### config.mk
export PLATFORM = asap7
export DESIGN_NAME = alct_clct_match
export DESIGN_NICKNAME = d
export VERILOG_FILES = /design/src/rtl/alct_clct_match.sv
export SDC_FILE = /design/constraint.sdc
export NUM_CORES = 1
export LEC_CHECK = 0
export ABC_AREA = 1
export BUFFER_PORTS_ARGS = -buffer_cell BUFx4_ASAP7_75t_R
export CAP_MARGIN = 15
export CORE_UTILIZATION = 54
export CORNER = BC
export DETAILED_ROUTE_END_ITERATION = 6
export HOLD_SLACK_MARGIN = 3.0
export PLACE_DENSITY = 0.79
export SLEW_MARGIN = 20
export SYNTH_ARGS = -nofsm -noshare
export SYNTH_HDL_FRONTEND = slang
export SYNTH_SLANG_ARGS = --single-unit
### constraint.sdc
# times in ps, capacitances in fF
create_clock -name clock -period 235 [get_ports clock]
set_input_delay 23.5 -clock clock [delete_from_list [all_inputs] [get_ports clock]]
set_output_delay 23.5 -clock clock [all_outputs]
set_load 2 [all_outputs]
### src/rtl/alct_clct_match.sv
// ALCT/CLCT coincidence matcher: holds one ALCT for a MATCH_WIN-bx window and pairs it
// with the next CLCT, emitting one registered LCT term set per cycle for the quality encoder.
module alct_clct_match #(
  parameter int unsigned MATCH_WIN = 7
) (
  input  logic        clock,
  input  logic        reset_n,
  input  logic        alct_vpf,
  input  logic [2:0]  alct_nhit,
  input  logic        alct_accel,
  input  logic        clct_vpf,
  input  logic [2:0]  clct_nhit,
  input  logic [3:0]  clct_pat,
  output logic        lct_vpf,
  output logic        lct_a,
  output logic        lct_c,
  output logic        lct_a4,
  output logic        lct_c4,
  output logic        lct_cpat,
  output logic        lct_acc,
  output logic [3:0]  lct_p,
  output logic [3:0]  lct_bxoff,
  output logic [11:0] match_cnt
);

  localparam int unsigned WIN_W  = 4;
  localparam int unsigned NHIT_W = 3;
  localparam int unsigned PAT_W  = 4;
  localparam int unsigned CNT_W  = 12;

  typedef enum logic {IDLE, WINDOW} state_t;

  typedef struct packed {
    logic             vpf;
    logic             a;
    logic             c;
    logic             a4;
    logic             c4;
    logic             cpat;
    logic             acc;
    logic [PAT_W-1:0] p;
    logic [WIN_W-1:0] bxoff;
  } lct_t;

  state_t              state_q, state_d;
  logic [WIN_W-1:0]    win_cnt_q, win_cnt_d;
  logic [NHIT_W-1:0]   hold_nhit_q, hold_nhit_d;
  logic                hold_acc_q, hold_acc_d;
  lct_t                lct_q, lct_d;
  logic [CNT_W-1:0]    match_cnt_q, match_cnt_d;
  logic                is_match;
  logic                clct_c4;
  logic                clct_cpat;
  logic                win_last;

  assign clct_c4   = (clct_nhit >= NHIT_W'(4));
  assign clct_cpat = (clct_pat >= PAT_W'(2)) && (clct_pat <= PAT_W'(10));
  assign win_last  = (win_cnt_q == WIN_W'(MATCH_WIN));

  // State, held ALCT and registered output payload
  always_ff @(posedge clock or negedge reset_n) begin
    if (!reset_n) begin
      state_q     <= IDLE;
      win_cnt_q   <= '0;
      hold_nhit_q <= '0;
      hold_acc_q  <= 1'b0;
      lct_q       <= '0;
      match_cnt_q <= '0;
    end else begin
      state_q     <= state_d;
      win_cnt_q   <= win_cnt_d;
      hold_nhit_q <= hold_nhit_d;
      hold_acc_q  <= hold_acc_d;
      lct_q       <= lct_d;
      match_cnt_q <= match_cnt_d;
    end
  end

  // Next-state and next-output decision; at most one LCT is built per cycle
  always_comb begin
    state_d     = state_q;
    win_cnt_d   = win_cnt_q;
    hold_nhit_d = hold_nhit_q;
    hold_acc_d  = hold_acc_q;
    lct_d       = '0;
    is_match    = 1'b0;

    unique case (state_q)
      IDLE: begin
        if (alct_vpf && clct_vpf) begin
          is_match   = 1'b1;
          lct_d.vpf  = 1'b1;
          lct_d.a    = 1'b1;
          lct_d.c    = 1'b1;
          lct_d.a4   = (alct_nhit >= NHIT_W'(4));
          lct_d.c4   = clct_c4;
          lct_d.cpat = clct_cpat;
          lct_d.acc  = alct_accel;
          lct_d.p    = clct_pat;
        end else if (alct_vpf) begin
          hold_nhit_d = alct_nhit;
          hold_acc_d  = alct_accel;
          win_cnt_d   = WIN_W'(1);
          state_d     = WINDOW;
        end else if (clct_vpf) begin
          lct_d.vpf  = 1'b1;
          lct_d.c    = 1'b1;
          lct_d.c4   = clct_c4;
          lct_d.cpat = clct_cpat;
          lct_d.p    = clct_pat;
        end
      end

      WINDOW: begin
        if (clct_vpf) begin
          is_match    = 1'b1;
          lct_d.vpf   = 1'b1;
          lct_d.a     = 1'b1;
          lct_d.c     = 1'b1;
          lct_d.a4    = (hold_nhit_q >= NHIT_W'(4));
          lct_d.c4    = clct_c4;
          lct_d.cpat  = clct_cpat;
          lct_d.acc   = hold_acc_q;
          lct_d.p     = clct_pat;
          lct_d.bxoff = win_cnt_q;
        end else if (alct_vpf || win_last) begin
          // Held ALCT leaves unmatched: displaced by a new ALCT or window expired
          lct_d.vpf = 1'b1;
          lct_d.a   = 1'b1;
          lct_d.a4  = (hold_nhit_q >= NHIT_W'(4));
          lct_d.acc = hold_acc_q;
        end

        if (alct_vpf) begin
          hold_nhit_d = alct_nhit;
          hold_acc_d  = alct_accel;
          win_cnt_d   = WIN_W'(1);
        end else if (clct_vpf || win_last) begin
          win_cnt_d = '0;
          state_d   = IDLE;
        end else begin
          win_cnt_d = win_cnt_q + WIN_W'(1);
        end
      end

      default: state_d = IDLE;
    endcase

    match_cnt_d = match_cnt_q;
    if (is_match && (match_cnt_q != '1)) begin
      match_cnt_d = match_cnt_q + CNT_W'(1);
    end
  end

  assign lct_vpf   = lct_q.vpf;
  assign lct_a     = lct_q.a;
  assign lct_c     = lct_q.c;
  assign lct_a4    = lct_q.a4;
  assign lct_c4    = lct_q.c4;
  assign lct_cpat  = lct_q.cpat;
  assign lct_acc   = lct_q.acc;
  assign lct_p     = lct_q.p;
  assign lct_bxoff = lct_q.bxoff;
  assign match_cnt = match_cnt_q;

endmodule

==> results of run 1 <==
path summary, 6_finish.rpt:
| kind | cells after the start | from | end |
|---|---|---|---|
| max in group asynchronous | 3 | reset_n | lct_cpat |
| worst min register to register | 1 | win_cnt_q[2] | win_cnt_q[2] |
| worst min-delay path | 2 | alct_vpf | state_q |
| worst max register to register | 5 | match_cnt[1] | match_cnt[0] |
| min in group asynchronous | 3 | reset_n | win_cnt_q[2] |
| worst max-delay path | 5 | match_cnt[1] | match_cnt[0] |
power by group through the flow:
stage	combinational, mW	sequential (mW)	clock, mW
6_report	0.239	0.252	0.155
5_1_grt	0.249	0.254	0.163
4_1_cts	0.240	0.252	0.157
3_5_place_dp	0.236	0.258	0
3_3_place_gp	0.235	0.256	0
2_1_floorplan	0.164	0.253	0
state kept, by name (all words and copies together), names as in the netlist:
| name | cells |
|---|---|
| lct_cpat | 1 |
| win_cnt_q | 4 |
| lct_p | 4 |
| lct_a | 1 |
| lct_c4 | 1 |
| match_cnt | 12 |
| hold_acc_q | 1 |
| lct_c | 1 |
| lct_bxoff | 4 |
| lct_vpf | 1 |
| lct_a4 | 1 |
| state_q | 1 |
| hold_nhit_q | 1 |
| lct_acc | 1 |
cell usage in the layout, fill, tap and decap left out, drive strengths merged:
cell,n
NAND3,1
NAND2,21
NOR2,16
OA22,1
OA21,4
TIEHI,34
AO21,8
AOI21,7
AND3,7
OA211,2
DFFASRHQN,34
AND2,8
INV,41
NOR3,3
OAI21,8
XOR2,7
OR3,1
BUF,54
per-stage QoR:
step / utilization, % / std cells
6_report: 75.6 / 305
4_1_cts: 75.5 / 304
2_1_floorplan: - / 204
3_5_place_dp: 72.0 / 287
5_1_grt: 75.6 / 305
3_3_place_gp: 72.0 / 287
layout make-up:
class                   count  area [sq um]  area share (%)
repair buffers             47          4.51            13.7
flip-flops and latches     34          12.9            39.3
well taps                  48          1.40            4.26
multi-input cells          94          9.87            30.1
tie cells                  34          1.49            4.53
inverters                  40          1.81            5.51
clock buffers               7         0.773            2.35
clock inverters             1        0.0875           0.267
kinds of logic after synthesis:
| group | Yosys count |
|---|---|
| other | 1 |
| and+or+nand+nor | 57 |
| DFF | 34 |
| AOI/OAI and AO/OA | 30 |
| buffers and inverters | 42 |
| xor gates and xnor gates | 7 |
critical path, cell delays in order (launching register included):
cell	delay (ps)
DFFASRHQNx1	61
NOR2x2	20
NAND2x2	22
NOR2x2	18
AOI21x1	38
XOR2x2	35
routing by layer:
metal	global-route usage [%]	up-vias	part of all wire, %
M7	0	-	0
M6	0	0	0
M5	2.81	0	4.2
M4	2.14	22	6.5
M3	12.8	79	48
M2	15.6	886	41
M1	-	650	-
==> out/results.ini, run 1 <==
[sta]
drv_slew=0
postLayoutSetupSlackWorst_ps=28.7
holdWs_ps=6.18
tightest_slew_ps=73.1
rsz0062_at_grt=no
max_freq_ghz=4.85
finalCritPeriodShare_pct=87.8
hold_viol_final=0
fin_crit_ps=206
setup_violations=0
final.setup.tns_ps=0
slew_headroom_pct=77.1
skew_ps=3.59

[clock_network]
cts_inserted_buffers=5
clock_path_buffers=2
root_buffer=BUFx2
cts_tree=done
clk_pin_slew_ps=25
holdBufCountCts=9
cts_htree_levels=2
postCtsSetupRepairBufs=0
clk_latency_ps=38
clock-sinks=34
cts-resized-gates=0

[synthesis]
ys_seq_area_share_pct=52.1
synthTopCellsByArea=DFFASRHQNx1, INVx1, NAND2x1
syn_area_sq_um=24.8
yosysMostFrequentCell=INVx1
synth.distinct_cells=22
synth_comb_area_leader=simple AND/OR/NAND/NOR gates
synth_seq_cells=34
yosys_warnings=1
yosys.area.top_type=DFFASRHQNx1
synth_xor_area_share_pct=4.53
synth_commonest_cells=INVx1, DFFASRHQNx1, NAND2x1
syn_area_per_cell_sq_um=0.145
syn_inst=171
async_flop_share_pct=100
synth-compound-area-share_pct=13.1
synth_top_area_share_pct=52.1
synth-simple-area-share_pct=22.3
synthAdderAreaFrac_pct=0
synthFlopType=DFFASRHQNx1

[routing]
wl_m2_um=157
vias_per_cell=5.37
drt-total-wl_um=384
via_count=1637
wl_per_cell_um=1.26
wl_m4_um=25
wl_m3_um=185
antenna_left=0
firstDrtPassIters=2
initialDrtViolationCount=30
drc=0

[setup_path]
critPathArrivalTime_ps=234
critical_path_peak_fanout=8
r2r_setup_slack_ps=29
cp-end-kind=flop
timing_worst_setup_path_type=flop to flop
startpoint_type=flop
required_ps=263

[place]
pre_cts_slack_ps=31.1
hpwl_um=294
globalplace.congestion=0.505
post_dp_cell_area_sq_um=31.2
portBuffers=37

[pwr]
clockPowerShare_pct=24.0
ir_drop_v=0.00366
power_density_nw_per_um2=19700
p_sw_share_pct=35.7
seq_power_share_pct=39.0
power.leakage_nw=15.6
pwr-share-comb_pct=37.0
p_sw_mw=0.230
finalPower_mw=0.646
power.internal_mw=0.416

[flow_run]
cap_violations=0

[cells_and_area]
antenna_cells=0
nNetsFinal=271
area_delta_synth_final_pct=32.6
drive_gt1_share_pct=32.3
n_fill_cell=221
design_area_sq_um=32.8

[grt]
grt-ovfl-total=0
track_usage_pct=6.78
grt_max_degree=35
grt_pass1_wl_um=665
grt_pass1_vias=1524

[floorplanning]
die_h_um=8.77
dieArea_sq_um=76.9
die_x_um=8.77
ioPinCount=42
row_count=24
start_util_pct=57.1
core_area_sq_um=43.4

[status]
status=finished clean

[hold_path]
hold_path_class=primary input to flop

Power figures use the tool's default switching activity.
==> run 2: changes to the inputs <==
--- a/config.mk
+++ b/config.mk
@@ -8,10 +8,12 @@
 export ABC_AREA = 1
 export BUFFER_PORTS_ARGS = -buffer_cell BUFx4_ASAP7_75t_R
 export CAP_MARGIN = 15
+export CORE_MARGIN = 1.5
 export CORE_UTILIZATION = 54
 export CORNER = BC
 export DETAILED_ROUTE_END_ITERATION = 6
 export HOLD_SLACK_MARGIN = 3.0
+export MAX_ROUTING_LAYER = M5
 export PLACE_DENSITY = 0.79
 export SLEW_MARGIN = 20
 export SYNTH_ARGS = -nofsm -noshare
==> run 2 against run 1 <==
Compared with the run above:
- design area is 0.27% lower
- die area grew 24%
- wire length rose by 0.78%
- critical path type unchanged
- largest power group unchanged
==> out/results.ini, run 2 (synthesized netlist as in run 1, its figures left out) <==
[grt]
grt-ovfl-total=0
grt_max_degree=35
track_usage_pct=6.88
grt_pass1_vias=1503
grt_pass1_wl_um=659

[pwr]
seq_power_share_pct=39.6
p_sw_mw=0.230
p_sw_share_pct=36.4
power.internal_mw=0.403
ir_drop_v=0.00331
clockPowerShare_pct=22.6
power.leakage_nw=15.5
pwr-share-comb_pct=37.8
power_density_nw_per_um2=19300

[routing]
antenna_left=0
drc=0
wl_m2_um=158
via_count=1614
wl_per_cell_um=1.27
firstDrtPassIters=2
drt-total-wl_um=387
vias_per_cell=5.29
initialDrtViolationCount=23
wl_m3_um=177
wl_m4_um=32

[clock_network]
clock_path_buffers=2
cts-resized-gates=0
clock-sinks=34
cts_inserted_buffers=5
cts_htree_levels=2
cts_tree=done
clk_latency_ps=39
postCtsSetupRepairBufs=0
root_buffer=BUFx2
clk_pin_slew_ps=25

[sta]
rsz0062_at_grt=no
finalCritPeriodShare_pct=88.5
drv_slew=0
skew_ps=3.73
slew_headroom_pct=76.4
final.setup.tns_ps=0
tightest_slew_ps=75.5
hold_viol_final=0
max_freq_ghz=4.81
fin_crit_ps=208
setup_violations=0

[cells_and_area]
nNetsFinal=271
area_delta_synth_final_pct=32.2
n_fill_cell=238
regArea_sq_um=12.9
layout_common_cells=INVx1, BUFx4, DFFASRHQNx1, TIEHIx1, NAND2x1
drive_gt1_share_pct=32.3
multiInputGateArea_sq_um=9.87
fin_util_pct=74.8
antenna_cells=0
largest_reg_flops=12
final_common_cell=INVx1

[setup_path]
startpoint_type=flop
required_ps=263
cpMostUsedCell=NOR2x2
slowest_delay_ps=60
cpMaxStageDelayCell=DFFASRHQNx1
critical_path_peak_fanout=8
cp_cell_sequence=NOR2x2 > NAND2x2 > NOR2x2 > AOI21x1 > XOR2x2
timing_worst_setup_path_type=flop to flop
critPathArrivalTime_ps=236
cp-end-kind=flop

[floorplanning]
start_util_pct=56.6
core_area_sq_um=43.7
dieArea_sq_um=95.5
row_count=24
die_h_um=9.77
ioPinCount=42
die_x_um=9.77

[hold_path]
hold_path_class=primary input to flop

[place]
globalplace.congestion=0.563
portBuffers=37
hpwl_um=309

[flow_run]
cap_violations=0

[status]
status=finished clean

## run 2: changes by cell type in the layout (fill, tap and decap cells not counted)
cell,previous run,this run
BUFx2,15,16
BUFx8,1,0
INVx4,2,1
INVx5,0,1
## run 2: final cells by class
cell class              instances  share of cell area [%]
clock buffers                   7                    2.05
clock inverters                 1                   0.312
inverters                      40                    5.52
multi-input cells              94                    30.2
flip-flops and latches         34                    39.4
well taps                      48                    4.28
tie cells                      34                    4.54
repair buffers                 47                    13.8
## run 2: worst paths after layout
check | startpoint | endpoint | slack [ps] | cells past startpoint
worst min-delay path | alct_vpf | state_q | 6 | 2
worst max register to register | match_cnt[1] | match_cnt[0] | 27 | 5
worst min register to register | win_cnt_q[2] | win_cnt_q[2] | 40 | 1
max in group asynchronous | reset_n | match_cnt[6] | 201 | 3
min in group asynchronous | reset_n | win_cnt_q[2] | 13 | 3
worst max-delay path | match_cnt[1] | match_cnt[0] | 27 | 5
## run 2: power by group through the flow
stage / Sequential [mW] / Clock [mW] / Combinational (mW)
finish: 0.251 / 0.143 / 0.239
global route: 0.253 / 0.152 / 0.251
CTS: 0.251 / 0.145 / 0.241
detailed placement: 0.257 / 0 / 0.237
global placement: 0.256 / 0 / 0.235
floorplan: 0.253 / 0 / 0.164
## run 2: repair_timing
action                                 in CTS  in global routing
endpoints found under the hold margin      44                 10
setup endpoints to repair                   0                  0
hold buffers                                9                  1
## run 2: routing by layer
layer | GRT usage (%) | vias up | part of all wire (%)
M5 | 2.28 | 0 | 4.7
M2 | 11.9 | 859 | 41
M4 | 2.46 | 24 | 8.3
M1 | - | 650 | -
M3 | 9.45 | 81 | 46
M7 | - | - | 0
M6 | - | 0 | 0
## run 2: stage by stage
step	worst slack, ps	cell area, sq um	cells	power [mW]	hold WS [ps]
floorplan	42.4	26.2	204	0.418	6.60
global placement	31.7	31.2	287	0.492	35.9
detailed placement	30.4	31.2	287	0.494	36.1
CTS	28.3	32.7	304	0.638	3.96
global route	21.5	32.7	305	0.656	3.11
finish	27.1	32.7	305	0.633	5.76
## run 2: worst max-delay path: cells and delay by family, from the launching register on
kind	cells	cell delay [ps]
XOR/XNOR	1	35
flip-flops	1	60
AO/OA/AOI/OAI	1	39
AND/OR/NAND/NOR	3	60
==> run 3: changes to the inputs <==
--- a/config.mk
+++ b/config.mk
@@ -9,12 +9,12 @@
 export BUFFER_PORTS_ARGS = -buffer_cell BUFx4_ASAP7_75t_R
 export CAP_MARGIN = 15
 export CORE_MARGIN = 1.5
-export CORE_UTILIZATION = 54
+export CORE_UTILIZATION = 55
 export CORNER = BC
 export DETAILED_ROUTE_END_ITERATION = 6
 export HOLD_SLACK_MARGIN = 3.0
 export MAX_ROUTING_LAYER = M5
-export PLACE_DENSITY = 0.79
+export PLACE_DENSITY = 0.8
 export SLEW_MARGIN = 20
 export SYNTH_ARGS = -nofsm -noshare
 export SYNTH_HDL_FRONTEND = slang
==> constraint.sdc (replaced) <==
# times in ps, capacitances in fF
create_clock -name clock -period 250 [get_ports clock]
set_input_delay 25 -clock clock [delete_from_list [all_inputs] [get_ports clock]]
set_output_delay 25 -clock clock [all_outputs]
set_load 2 [all_outputs]
==> run 3 against run 2 <==
Compared with the run above:
- register-to-register slack better by 17 ps
- non-clock buffer count is 1 lower
- first-iteration DRC count is 30% lower
- sequential cell count stayed put
- highest routed layer unchanged
- combinational power is 6% lower
- total power is 11% lower
- worst setup slack better by 17 ps
- clock power is 29% lower
==> out/results.ini, run 3 (synthesized netlist as in run 1, its figures left out) <==
[setup_path]
timing_worst_setup_path_type=flop to flop
rr_startpoint=match_cnt[1]
rr_endpoint=match_cnt[0]
r2r_setup_slack_ps=44
cp-end-kind=flop
slowest_delay_ps=60
startpoint_type=flop
critPathLaunch=match_cnt[1]
endpoint=match_cnt[0]
critPathArrivalTime_ps=234
cpMaxStageDelayCell=DFFASRHQNx1
rr_worst_depth=5
required_ps=277
cpMostUsedCell=NOR2x2
cp_cell_sequence=NOR2x2 > NAND2x2 > NOR2x2 > AOI21x1 > XOR2x2
critical_path_peak_fanout=8

[clock_network]
cts_tree=done
clk_pin_slew_ps=23
root_buffer=BUFx2
clock-sinks=34
cts-resized-gates=0
clock_path_buffers=2
cts_htree_levels=2
cts_inserted_buffers=5
clk_latency_ps=37

[floorplanning]
core_area_sq_um=43.4
start_util_pct=57.1
dieArea_sq_um=94.3
die_x_um=9.71
ioPinCount=42
row_count=24
die_h_um=9.71

[cells_and_area]
largest_reg_flops=12
final_common_cell=INVx1
layout_common_cells=INVx1, BUFx4, DFFASRHQNx1, TIEHIx1, NAND2x1
multiInputGateArea_sq_um=9.87
design_area_sq_um=32.4
drive_gt1_share_pct=31.8
antenna_cells=0
n_fill_cell=243
regArea_sq_um=12.9
nNetsFinal=270
area_delta_synth_final_pct=30.9

[sta]
hold_viol_final=0
slew_headroom_pct=76.8
tightest_slew_ps=74.2
skew_ps=3.25
finalCritPeriodShare_pct=82.5
final.setup.tns_ps=0
max_freq_ghz=4.85
rsz0062_at_grt=no
fin_crit_ps=206
setup_violations=0
drv_slew=0

[place]
post_dp_cell_area_sq_um=31.2
globalplace.congestion=0.579
portBuffers=37
hpwl_um=312

[grt]
grt_pass1_wl_um=666
grt-ovfl-total=0
track_usage_pct=6.97
grt_max_degree=35
grt_pass1_vias=1478

[routing]
firstDrtPassIters=2
via_count=1590
initialDrtViolationCount=16
drt-total-wl_um=395
antenna_left=0
wl_per_cell_um=1.30
vias_per_cell=5.25
drc=0

[pwr]
power_density_nw_per_um2=17300
ir_drop_v=0.00374
power.leakage_nw=15.2

[hold_path]
hold_path_class=primary input to asynchronous set/reset pin

[status]
status=finished clean

[flow_run]
cap_violations=0

==> run 3: changes by cell type in the layout (fill, tap and decap cells not counted), sizes merged <==
| cell | before | now |
|---|---|---|
| BUF | 54 | 52 |
==> run 3: what timing repair did <==
item	in CTS	in global routing
hold buffers	4	5
setup buffers	0	0
endpoints found under the hold margin	37	7
==> run 3: worst min-delay path by stage <==
| stage | start | to | slack, ps | cells after the start |
|---|---|---|---|---|
| detailed placement | reset_n | lct_p[3] | 38 | 1 |
| CTS | alct_nhit[2] | lct_a4 | 3 | 2 |
| floorplan | reset_n | hold_acc_q | 8 | 0 |
| global placement | reset_n | lct_p[1] | 38 | 1 |
| global route | reset_n | lct_p[1] | 7 | 2 |
| finish | reset_n | lct_p[1] | 8 | 2 |
==> run 3: where the power goes <==
part	switching, mW	internal (mW)
Combinational	0.109	0.114
Sequential	0.0346	0.202
Clock	0.0664	0.0346
Total	0.210	0.351
==> run 3: layout make-up <==
| cell class | instances | area share, % |
|---|---|---|
| Clock buffer | 6 | 1.35 |
| Clock inverter | 1 | 0.270 |
| Inverter | 40 | 5.58 |
| Multi-Input combinational cell | 94 | 30.5 |
| Sequential cell | 34 | 39.8 |
| Tap cell | 48 | 4.32 |
| Tie cell | 34 | 4.59 |
| Timing Repair Buffer | 46 | 13.7 |
==> run 3: stage by stage <==
step / total power [mW] / std cells / util (%) / hold slack (ps) / worst slack, ps
after floorplan: 0.393 / 204 / - / 8.10 / 57.4
after global placement: 0.462 / 287 / 72.0 / 37.7 / 47.7
after detailed placement: 0.464 / 287 / 72.0 / 37.7 / 45.8
after CTS: 0.564 / 298 / 73.9 / 3.07 / 44.1
after global routing: 0.583 / 303 / 74.7 / 6.60 / 37.3
final: 0.561 / 303 / 74.7 / 8.11 / 43.6
==> run 3: critical path, delay by kind of cell (launching register included) <==
| kind | cells | cell delay (ps) |
|---|---|---|
| XOR/XNOR | 1 | 35 |
| AND/OR/NAND/NOR | 3 | 59 |
| flip-flops | 1 | 60 |
| AO/OA/AOI/OAI | 1 | 39 |
==> run 3: per-layer routing <==
layer	GRT usage (%)	vias to the layer above	wire, um
M1	-	647	-
M2	11.8	839	152
M3	9.77	81	186
M4	1.84	23	29
M5	2.99	0	27
M6	-	0	0
M7	-	-	0
